`config.mk`:
```
export PLATFORM = ihp-sg13g2
export DESIGN_NAME = quadrature_step_decoder
export DESIGN_NICKNAME = d
export VERILOG_FILES = /design/src/rtl/quadrature_step_decoder.sv
export SDC_FILE = /design/constraint.sdc
export NUM_CORES = 1
export LEC_CHECK = 0
export ABC_CLOCK_PERIOD_IN_PS = 1600
export BUFFER_PORTS_ARGS = -buffer_cell sg13g2_buf_1
export CELL_PAD_IN_SITES_DETAIL_PLACEMENT = 1
export CELL_PAD_IN_SITES_GLOBAL_PLACEMENT = 1
export CORE_MARGIN = 20
export CORE_UTILIZATION = 34
export CTS_CLUSTER_DIAMETER = 100
export DETAILED_ROUTE_END_ITERATION = 8
export PLACE_DENSITY = 0.65
export SLEW_MARGIN = 30
export SYNTH_ARGS = -nofsm -noshare
export SYNTH_HDL_FRONTEND = slang
export SYNTH_SLANG_ARGS = --single-unit
```
`constraint.sdc`:
```
create_clock -name clk -period 1.6 [get_ports clk]
set_input_delay 0.08 -clock clk [delete_from_list [all_inputs] [get_ports clk]]
set_output_delay 0.08 -clock clk [all_outputs]
set_load 0.05 [all_outputs]
```
`src/rtl/quadrature_step_decoder.sv`:
```
// Quadrature encoder front-end: sync, glitch filter, Gray-code decode.
// Emits a one-cycle step plus direction, and a sticky illegal-move flag.
module quadrature_step_decoder #(
  parameter int FILTER_LEN = 4,
  parameter int RES        = 4
) (
  input  logic clk,
  input  logic reset_n,
  input  logic a_in,
  input  logic b_in,
  input  logic err_clr,
  output logic step,
  output logic dir,
  output logic err
);

  localparam int CW = $clog2(FILTER_LEN + 1);
  localparam int SW = $clog2(FILTER_LEN + 4);
  localparam logic [CW-1:0] CNT_LAST = CW'(FILTER_LEN - 1);
  localparam logic [SW-1:0] SET_END  = SW'(FILTER_LEN + 3);

  logic          a_s1_q, a_s1_d, a_s2_q, a_s2_d;
  logic          b_s1_q, b_s1_d, b_s2_q, b_s2_d;
  logic          fa_q, fa_d, fb_q, fb_d;
  logic [CW-1:0] ca_q, ca_d, cb_q, cb_d;
  logic [SW-1:0] settle_q, settle_d;
  logic [1:0]    prev_q, prev_d;
  logic          step_q, step_d;
  logic          dir_q, dir_d;
  logic          err_q, err_d;

  logic          in_settle;
  logic [1:0]    phase;
  logic          fwd, rev, ill, a_tgl;
  logic          gf, gr;

  assign phase = {fa_q, fb_q};

  // Synchronizers, settle timer and per-channel mismatch filters.
  always_comb begin
    a_s1_d    = a_in;
    a_s2_d    = a_s1_q;
    b_s1_d    = b_in;
    b_s2_d    = b_s1_q;
    in_settle = (settle_q != SET_END);
    settle_d  = settle_q;
    fa_d      = fa_q;
    fb_d      = fb_q;
    ca_d      = '0;
    cb_d      = '0;
    if (in_settle) begin
      settle_d = settle_q + SW'(1);
      fa_d     = a_s2_q;
      fb_d     = b_s2_q;
    end else begin
      if (a_s2_q != fa_q) begin
        if (ca_q == CNT_LAST) fa_d = a_s2_q;
        else ca_d = ca_q + CW'(1);
      end
      if (b_s2_q != fb_q) begin
        if (cb_q == CNT_LAST) fb_d = b_s2_q;
        else cb_d = cb_q + CW'(1);
      end
    end
  end

  // Phase-transition classification and resolution gating.
  always_comb begin
    fwd   = (prev_q == 2'b00 && phase == 2'b10) ||
            (prev_q == 2'b10 && phase == 2'b11) ||
            (prev_q == 2'b11 && phase == 2'b01) ||
            (prev_q == 2'b01 && phase == 2'b00);
    rev   = (prev_q == 2'b10 && phase == 2'b00) ||
            (prev_q == 2'b11 && phase == 2'b10) ||
            (prev_q == 2'b01 && phase == 2'b11) ||
            (prev_q == 2'b00 && phase == 2'b01);
    ill   = ((prev_q ^ phase) == 2'b11);
    a_tgl = prev_q[1] ^ phase[1];
    gf    = 1'b0;
    gr    = 1'b0;
    if (RES == 1) begin
      gf = fwd && (phase == 2'b00);
      gr = rev && (prev_q == 2'b00);
    end else if (RES == 2) begin
      gf = fwd && a_tgl;
      gr = rev && a_tgl;
    end else begin
      gf = fwd;
      gr = rev;
    end
    gf     = gf && !in_settle;
    gr     = gr && !in_settle;
    prev_d = phase;
    step_d = gf || gr;
    dir_d  = dir_q;
    if (gf) dir_d = 1'b1;
    if (gr) dir_d = 1'b0;
    err_d = err_q;
    if (err_clr) err_d = 1'b0;
    if (ill && !in_settle) err_d = 1'b1;
  end

  // State registers.
  always_ff @(posedge clk or negedge reset_n) begin
    if (!reset_n) begin
      a_s1_q   <= 1'b0;
      a_s2_q   <= 1'b0;
      b_s1_q   <= 1'b0;
      b_s2_q   <= 1'b0;
      fa_q     <= 1'b0;
      fb_q     <= 1'b0;
      ca_q     <= '0;
      cb_q     <= '0;
      settle_q <= '0;
      prev_q   <= 2'b00;
      step_q   <= 1'b0;
      dir_q    <= 1'b0;
      err_q    <= 1'b0;
    end else begin
      a_s1_q   <= a_s1_d;
      a_s2_q   <= a_s2_d;
      b_s1_q   <= b_s1_d;
      b_s2_q   <= b_s2_d;
      fa_q     <= fa_d;
      fb_q     <= fb_d;
      ca_q     <= ca_d;
      cb_q     <= cb_d;
      settle_q <= settle_d;
      prev_q   <= prev_d;
      step_q   <= step_d;
      dir_q    <= dir_d;
      err_q    <= err_d;
    end
  end

  assign step = step_q;
  assign dir  = dir_q;
  assign err  = err_q;

endmodule

```
After elaboration in Yosys (flattened, before gate mapping)

Cells that the tools add are included.

Flip-flop bits (word level): 20
Latch bits: 0
Memory bits (writable): 0
Memory bits (read-only): 0
Word-level logic and storage cells: 74
Memories: 0

$add $sub $neg: 3
Multiply operators: 0
Div/mod/pow operators: 0
Order comparisons: 0
Eq/ne operators: 12
Shift operators: 0
Mux-type cells: 16
Bitwise logic cells: 1
Reduce and logical (&&, ||, !) cells: 29

Operator list:

| operator            | number |
|---|---|
| $mux 3              | 6 |
| $reduce_bool 2->1   | 6 |
| $logic_and 1x1->1   | 11 |
| $eq 2x2->1 const B  | 5 |
| $mux 1              | 10 |
| $add 3x1->3 const B | 3 |
| $logic_or 1x1->1    | 7 |
| $eq 3x2->1 const B  | 2 |
| $eq 2x1->1 const B  | 2 |
| $logic_not 2->1     | 2 |
| $reduce_and 2->1    | 2 |
| $ne 3x3->1 const B  | 1 |
| $ne 1x1->1          | 2 |
| $xor 2x2->2         | 1 |
| $logic_not 1->1     | 1 |

Logic depth before layout (Yosys ltp)

Gate-level depths: netlist of the first run.

Depth in word-level cells: 8
Depth in mapped cells: 4

Worst setup path before layout of the first run

OpenSTA, ideal clock, no wires.

Kind: register to register
From: register settle_q[0]
To: register fa_q
Setup time: 0.118 ns
Data arrival time: 0.598 ns
Slack: 0.884 ns
Stages on the path, launching flop included: 5
Buffers on the path: 1
Cells stage by stage: dfrbpq_1 -> and3_1 -> buf_8 -> o21ai_1 -> mux2_1

Longest elaborated chain between the ends: 3
Elaborated cells on any way between the ends: 5

RTL lines:

| element                     | line | text |
|---|---|---|
| start, declared             | 26   | `logic [SW-1:0] settle_q, settle_d;` |
| start signal, assigned      | 128  | `settle_q <= settle_d;` |
| $ne 3x3->1 *                | 45   | `in_settle = (settle_q != SET_END);` |
| $reduce_bool 2->1 (no line) | --   |  |
| $reduce_and 2->1 (no line)  | --   |  |
| end signal, assigned        | 110  | `fa_q <= 1'b0;` |
| end signal, assigned        | 124  | `fa_q <= fa_d;` |
| end, declared               | 24   | `logic fa_q, fa_d, fb_q, fb_d;` |

Every way passes the cells marked *; elsewhere a longest branch is shown, timed or not.
A chain may end at the register's enable or synchronous reset.

Worst setup path in the final report of the first run

From: register settle_q[0]
To: register fb_q

Longest elaborated chain between the ends: 3
Elaborated cells on any way between the ends: 5

RTL lines:

| element                     | line | text |
|---|---|---|
| $ne 3x3->1 *                | 45   |  |
| $reduce_bool 2->1 (no line) | --   |  |
| $reduce_and 2->1 (no line)  | --   |  |
| end signal, assigned        | 111  | `fb_q <= 1'b0;` |
| end signal, assigned        | 125  | `fb_q <= fb_d;` |
| end, declared               | 24   |  |

Marked as above.

==> run_results.csv, run 1 <==
group,metric,value,unit
worst_hold_path,holdPathStages,2,
power,peakVddDrop,2.87,mV
global_route,antenna_found_initial,0,
clock_tree,cts_resized,0,
routing,first_iter_violations,15,
clock_tree,cts_tree,"built",
cells_and_area,drive_gt1_share,6.76,%
critical_path,ff2ff_path_depth,3,
floorplanning,die_w,104,um
global_route,grt_use_total,2.52,%
worst_hold_path,hold_class,"in -> reg",
sta,drv_slew,0,
global_route,grt_max_degree,9,
routing,dr_total_vias,404,
synth,synth_nets,64,
synth,synth_top_area_share,69.9,%
critical_path,start_kind,"register",
synth,synth_cell_types,14,
power,p_leak,149,nW
sta,hold_viol,0,
sta,rsz0062_at_grt,"no",
synth,synth_warnings,1,
outcome,status,"complete, no violations",
critical_path,critPathMaxFanout,8,
floorplanning,taps,0,
worst_hold_path,min_from,"err_clr",
critical_path,crit_start,"settle_q[0]$_DFFE_PN0P_",
routing,first_pass_iters,2,
synth,synth_area,1400,um^2
sta,finalCritPeriodShare,49.1,%
floorplanning,dieHeight,104,um
critical_path,critPathKind,"reg -> reg",
routing,viasPerCell,5.46,
sta,drv_fanout,0,
cells_and_area,final_cells,74,
floorplanning,ioPinCount,8,
critical_path,setup.worst_path.end_class,"register",
cells_and_area,final_nets,81,
clock_tree,clock-root-buffer,"buf_2",
synth,synth_flop_cell,"dfrbpq_1",
clock_tree,htree_num_levels,2,
place,io_buffer_count,7,
cells_and_area,antennaDiodeCount,0,
place,finalWeightedCongestion,0.477,
sta,fin_setup_tns,0,ns
routing,ant_nets,0,
critical_path,worstPathArrival,0.86,ns
sta,tightest_slew,0.225,ns
floorplanning,dieArea,10900,um^2
sta,period_minus_slack,0.785,ns
synth,synth_top_area_cell,"dfrbpq_1",
synth,ys_seq_area_share,69.9,%
sta,max_freq,1.27,GHz
clock_tree,cts.path.max_buffers,2,
critical_path,cp.required,1.67,ns
clock_tree,numCtsBuffers,5,
global_route,grt_pass1_wl,2.74,mm
synth,syn_inst,59,
routing,drc,0,
power,power_density,907,nW/um^2
synth,synthTopCellsByCount,"dfrbpq_1 (20), nor2_1 (8), nand2_1 (6), xor2_1 (6), o21ai_1 (4)",
synth,ys_top_cells_by_area,"dfrbpq_1 (70%), xor2_1 (6.2%), nor2_1 (4.1%), nand2_1 (3.1%), xnor2_1 (3.1%)",
floorplanning,rows,16,
synth,avgSynthCellArea,23.7,um^2
floorplanning,initial_core_util,36.3,%
place,dp_cells,67,
sta,setup_viol,0,
sta,skew,0.00451,ns
global_route,grt_pass1_vias,469,
global_route,gr-total-overflow,0,
synth,ys_ff_latch,20,
clock_tree,clk_pin_slew_worst_paths,0.05,ns
clock_tree,clk_latency,0.18,ns
routing,wire_per_inst,21.9,um
routing,wirelength,1.62,mm
job,maxCapViolations,0,
sta,slew_headroom,91.0,%
clock_tree,cts.sinks,20,
critical_path,reg2reg_from,"settle_q[0]$_DFFE_PN0P_",
synth,yosysMostFrequentCell,"dfrbpq_1",
cells_and_area,areaGrowthSynthToFinish,8.55,%
place,hpwl,1.24,mm
floorplanning,core_area,3860,um^2
[flip-flops by register name, indices dropped and copies added (netlist names)]
register / flops
a_s1_q: 1
a_s2_q: 1
b_s1_q: 1
b_s2_q: 1
ca_q: 3
cb_q: 3
dir: 1
err: 1
fa_q: 1
fb_q: 1
prev_q: 2
settle_q: 3
step: 1
[layout by cell type (no fill, tap or decap), drive strengths merged, types with 2 or more instances in the layout]
cell type	count
nor2	8
xor2	6
and4	2
nand2	6
dfrbpq	20
dlygate4sd3	2
nand3	2
a21oi	2
buf	14
mux2	2
o21ai	4
xnor2	3
[power by group]
part           internal [W]  switching [W]
Clock             0.0000619      0.0000919
Combinational      0.000137       0.000170
Sequential         0.000855      0.0000630
Total               0.00105       0.000325
[final timing paths]
check | end | slack (ns)
worst max-delay path | fb_q$_DFFE_PN0P_ | 0.81
min in group asynchronous | ca_q[0]$_DFF_PN0_ | 0.19
worst max register to register | fb_q$_DFFE_PN0P_ | 0.81
worst min register to register | a_s2_q$_DFF_PN0_ | 0.20
worst min-delay path | err$_DFFE_PN0P_ | 0.04
max in group asynchronous | err$_DFFE_PN0P_ | 1.12
[repair_timing]
action	in CTS	in global routing
hold buffers	2	0
endpoints found under the hold margin	2	0
setup buffers	0	0
[stage by stage]
step / cell area [um^2] / hold slack (ns) / setup slack, ns / total power (W) / utilization (%)
final: 1520 / 0.0383 / 0.815 / 0.00138 / 39.4
after global placement: 1440 / 0.167 / 0.839 / 0.00123 / 37.4
after detailed placement: 1440 / 0.168 / 0.818 / 0.00124 / 37.4
after CTS: 1520 / 0.0259 / 0.808 / 0.00140 / 39.4
after global routing: 1520 / 0.0301 / 0.719 / 0.00146 / 39.4
after floorplan: 1400 / 0.112 / 0.884 / 0.00117 / -
[kinds of logic after synthesis]
group	after synthesis	share of synthesized area [%]
flip-flops	20	69.9
AND/OR/NAND/NOR	20	12.2
XOR/XNOR	9	9.33
AO/OA/AOI/OAI	6	3.89
multiplexers	2	2.59
buffers and inverters	2	2.07
[per-layer routing]
metal	up-vias	GRT usage [%]	wire length [um]
Metal1	241	-	-
Metal2	161	6.51	935
Metal3	2	3.90	673
Metal4	0	0	9
Metal5	-	0	0
[worst max-delay path, cell delays in order (launching register included)]
cell and delay [ns]:
dfrbpq_1 0.22, and3_1 0.23, o21ai_1 0.08, mux2_1 0.14
[layout make-up]
| class | instances | area (um^2) |
|---|---|---|
| inverters | 1 | 5.44 |
| repair buffers | 11 | 98.0 |
| flip-flops and latches | 20 | 980 |
| clock buffers | 5 | 45.4 |
| multi-input cells | 37 | 392 |
| fillers | 257 | 2340 |
(Power assumes the default switching activity.)
==> run 2, diff against run 1 <==
ABC_CLOCK_PERIOD_IN_PS = 800   (was 1600)
clock period = 0.8 ns   (was 1.6 ns; I/O delays follow)
==> run_results.csv, run 2 (same netlist as run 1, synthesis figures left out) <==
group,metric,value,unit
cells_and_area,areaGrowthSynthToFinish,11.8,%
critical_path,reg2reg_from,"settle_q[0]$_DFFE_PN0P_",
critical_path,ff2ff_path_depth,4,
clock_tree,htree_num_levels,2,
clock_tree,clk_pin_slew_worst_paths,0.06,ns
sta,setup_viol,0,
place,io_buffer_count,7,
cells_and_area,final_cell_mix,"dfrbpq_1 (18), buf_1 (10), nor2_1 (8), buf_2 (7)",
critical_path,slowest_stage,"dfrbpq_1",
worst_hold_path,hold_class,"in -> async",
floorplanning,taps,0,
sta,drv_fanout,0,
critical_path,cp_cell_sequence,"buf_1 -> nand3_1 -> o21ai_1 -> a21oi_1",
sta,slew_headroom,91.3,%
sta,finalCritPeriodShare,91.3,%
cells_and_area,utilization,40.6,%
clock_tree,numCtsBuffers,5,
clock_tree,cts.sinks,20,
routing,viasPerCell,5.58,
place,place_ws,0.0259,ns
critical_path,slowest_delay,0.19,ns
cells_and_area,drive_gt1_share,12.8,%
outcome,status,"complete, no violations",
global_route,grt_max_degree,9,
clock_tree,clock-root-buffer,"buf_2",
critical_path,critPathKind,"reg -> reg",
floorplanning,dieArea,10900,um^2
sta,rsz0062_at_grt,"no",
sta,skew,0.00516,ns
job,maxCapViolations,0,
sta,drv_slew,0,
cells_and_area,final_common_cell,"dfrbpq_1",
sta,max_freq,1.37,GHz
routing,first_pass_iters,2,
routing,dr_total_vias,435,
sta,hold_viol,0,
cells_and_area,final_nets,85,
clock_tree,clk_latency,0.19,ns
cells_and_area,seqCellArea,983,um^2
critical_path,cp_top_family,"flip-flops",
floorplanning,dieHeight,104,um
cells_and_area,reg_top3,"ca_q: 3 flops, cb_q: 3 flops, settle_q: 3 flops",
critical_path,start_kind,"register",
critical_path,setup.worst_path.end_class,"register",
critical_path,r2r_slack,0.07,ns
cells_and_area,multi_input_area,392,um^2
clock_tree,cts_tree,"built",
critical_path,critPathMaxFanout,4,
cells_and_area,fillers,254,
routing,wire_per_inst,22.4,um
clock_tree,cts.path.max_buffers,2,
routing,drc,0,
cells_and_area,final_cells,78,
power,power_density,1770,nW/um^2
critical_path,crit_buf_inv,1,
floorplanning,ioPinCount,8,
global_route,grt_use_total,2.66,%
sta,fin_setup_tns,0,ns
place,hpwl,1.31,mm
power,p_leak,146,nW
sta,tightest_slew,0.218,ns
place,dp_cells,70,
floorplanning,rows,16,
floorplanning,die_w,104,um
global_route,grt_pass1_vias,500,
floorplanning,core_area,3860,um^2
routing,ant_nets,0,
global_route,gr-total-overflow,0,
sta,period_minus_slack,0.730,ns
global_route,antenna_found_initial,0,
clock_tree,postCtsSetupRepairBufs,0,
routing,first_iter_violations,8,
critical_path,worstPathArrival,0.80,ns
cells_and_area,antennaDiodeCount,0,
floorplanning,initial_core_util,36.3,%
routing,wirelength,1.75,mm
place,finalWeightedCongestion,0.478,
global_route,grt_pass1_wl,2.84,mm
critical_path,cp.required,0.87,ns
power,peakVddDrop,7.34,mV
sta,worst_slack,0.0695,ns
critical_path,rr_endpoint,"dir$_DFFE_PN0P_",
## run 2: cell count changes in the layout (fill, tap and decap cells not counted), sizes merged
cell         before  now
dlygate4sd3       2    3
buf              14   17
## run 2: worst register-to-register path: cells and delay by family (launching register included)
family                 cells  stage delay [ns]
and+or+nand+nor            1             0.12
buffers and inverters      1             0.11
AOI/OAI and AO/OA          2             0.19
DFF                        1             0.19
## run 2: stage by stage
stage                     hold slack, ns  power, W  area [um^2]
after floorplan                   0.0722   0.00234         1400
after global placement             0.127   0.00246         1470
after detailed placement           0.126   0.00248         1470
after CTS                          0.110   0.00281         1560
after global routing              0.0980   0.00293         1570
final                              0.113   0.00278         1570
## run 2: final cells by class
class / instances / share of cell area, %
inverters: 1 / 0.348
repair buffers: 15 / 8.92
flip-flops and latches: 20 / 62.8
clock buffers: 5 / 2.90
multi-input cells: 37 / 25.0
## run 2: how the worst max path moves through the flow
stage / depth (start not counted) / to / start
2_1_floorplan: 4 / fa_q$_DFFE_PN0P_ / settle_q[0]$_DFFE_PN0P_
3_3_place_gp: 3 / fb_q$_DFFE_PN0P_ / settle_q[1]$_DFFE_PN0P_
3_5_place_dp: 3 / fa_q$_DFFE_PN0P_ / settle_q[1]$_DFFE_PN0P_
4_1_cts: 3 / fa_q$_DFFE_PN0P_ / settle_q[1]$_DFFE_PN0P_
5_1_grt: 3 / dir$_DFFE_PN0P_ / fa_q$_DFFE_PN0P_
6_report: 4 / dir$_DFFE_PN0P_ / settle_q[0]$_DFFE_PN0P_
## run 2: power breakdown
part | total [W] | switching, W | internal, W
combinational | 0.000617 | 0.000339 | 0.000278
clock | 0.000319 | 0.000195 | 0.000124
sequential | 0.00184 | 0.000131 | 0.00171
total | 0.00278 | 0.000665 | 0.00211
## run 2: per-layer routing
layer	up-vias	routed length (um)	GRT usage (%)
Metal5	-	0	0
Metal3	6	730	4.10
Metal4	0	18	0
Metal2	180	999	6.92
Metal1	249	-	-
## run 2: repair_timing
item                                    in CTS  in global routing
gates resized for setup                      0                  3
hold buffers                                 3                  0
endpoints found under the setup margin       0                  9
endpoints found under the hold margin        3                  0
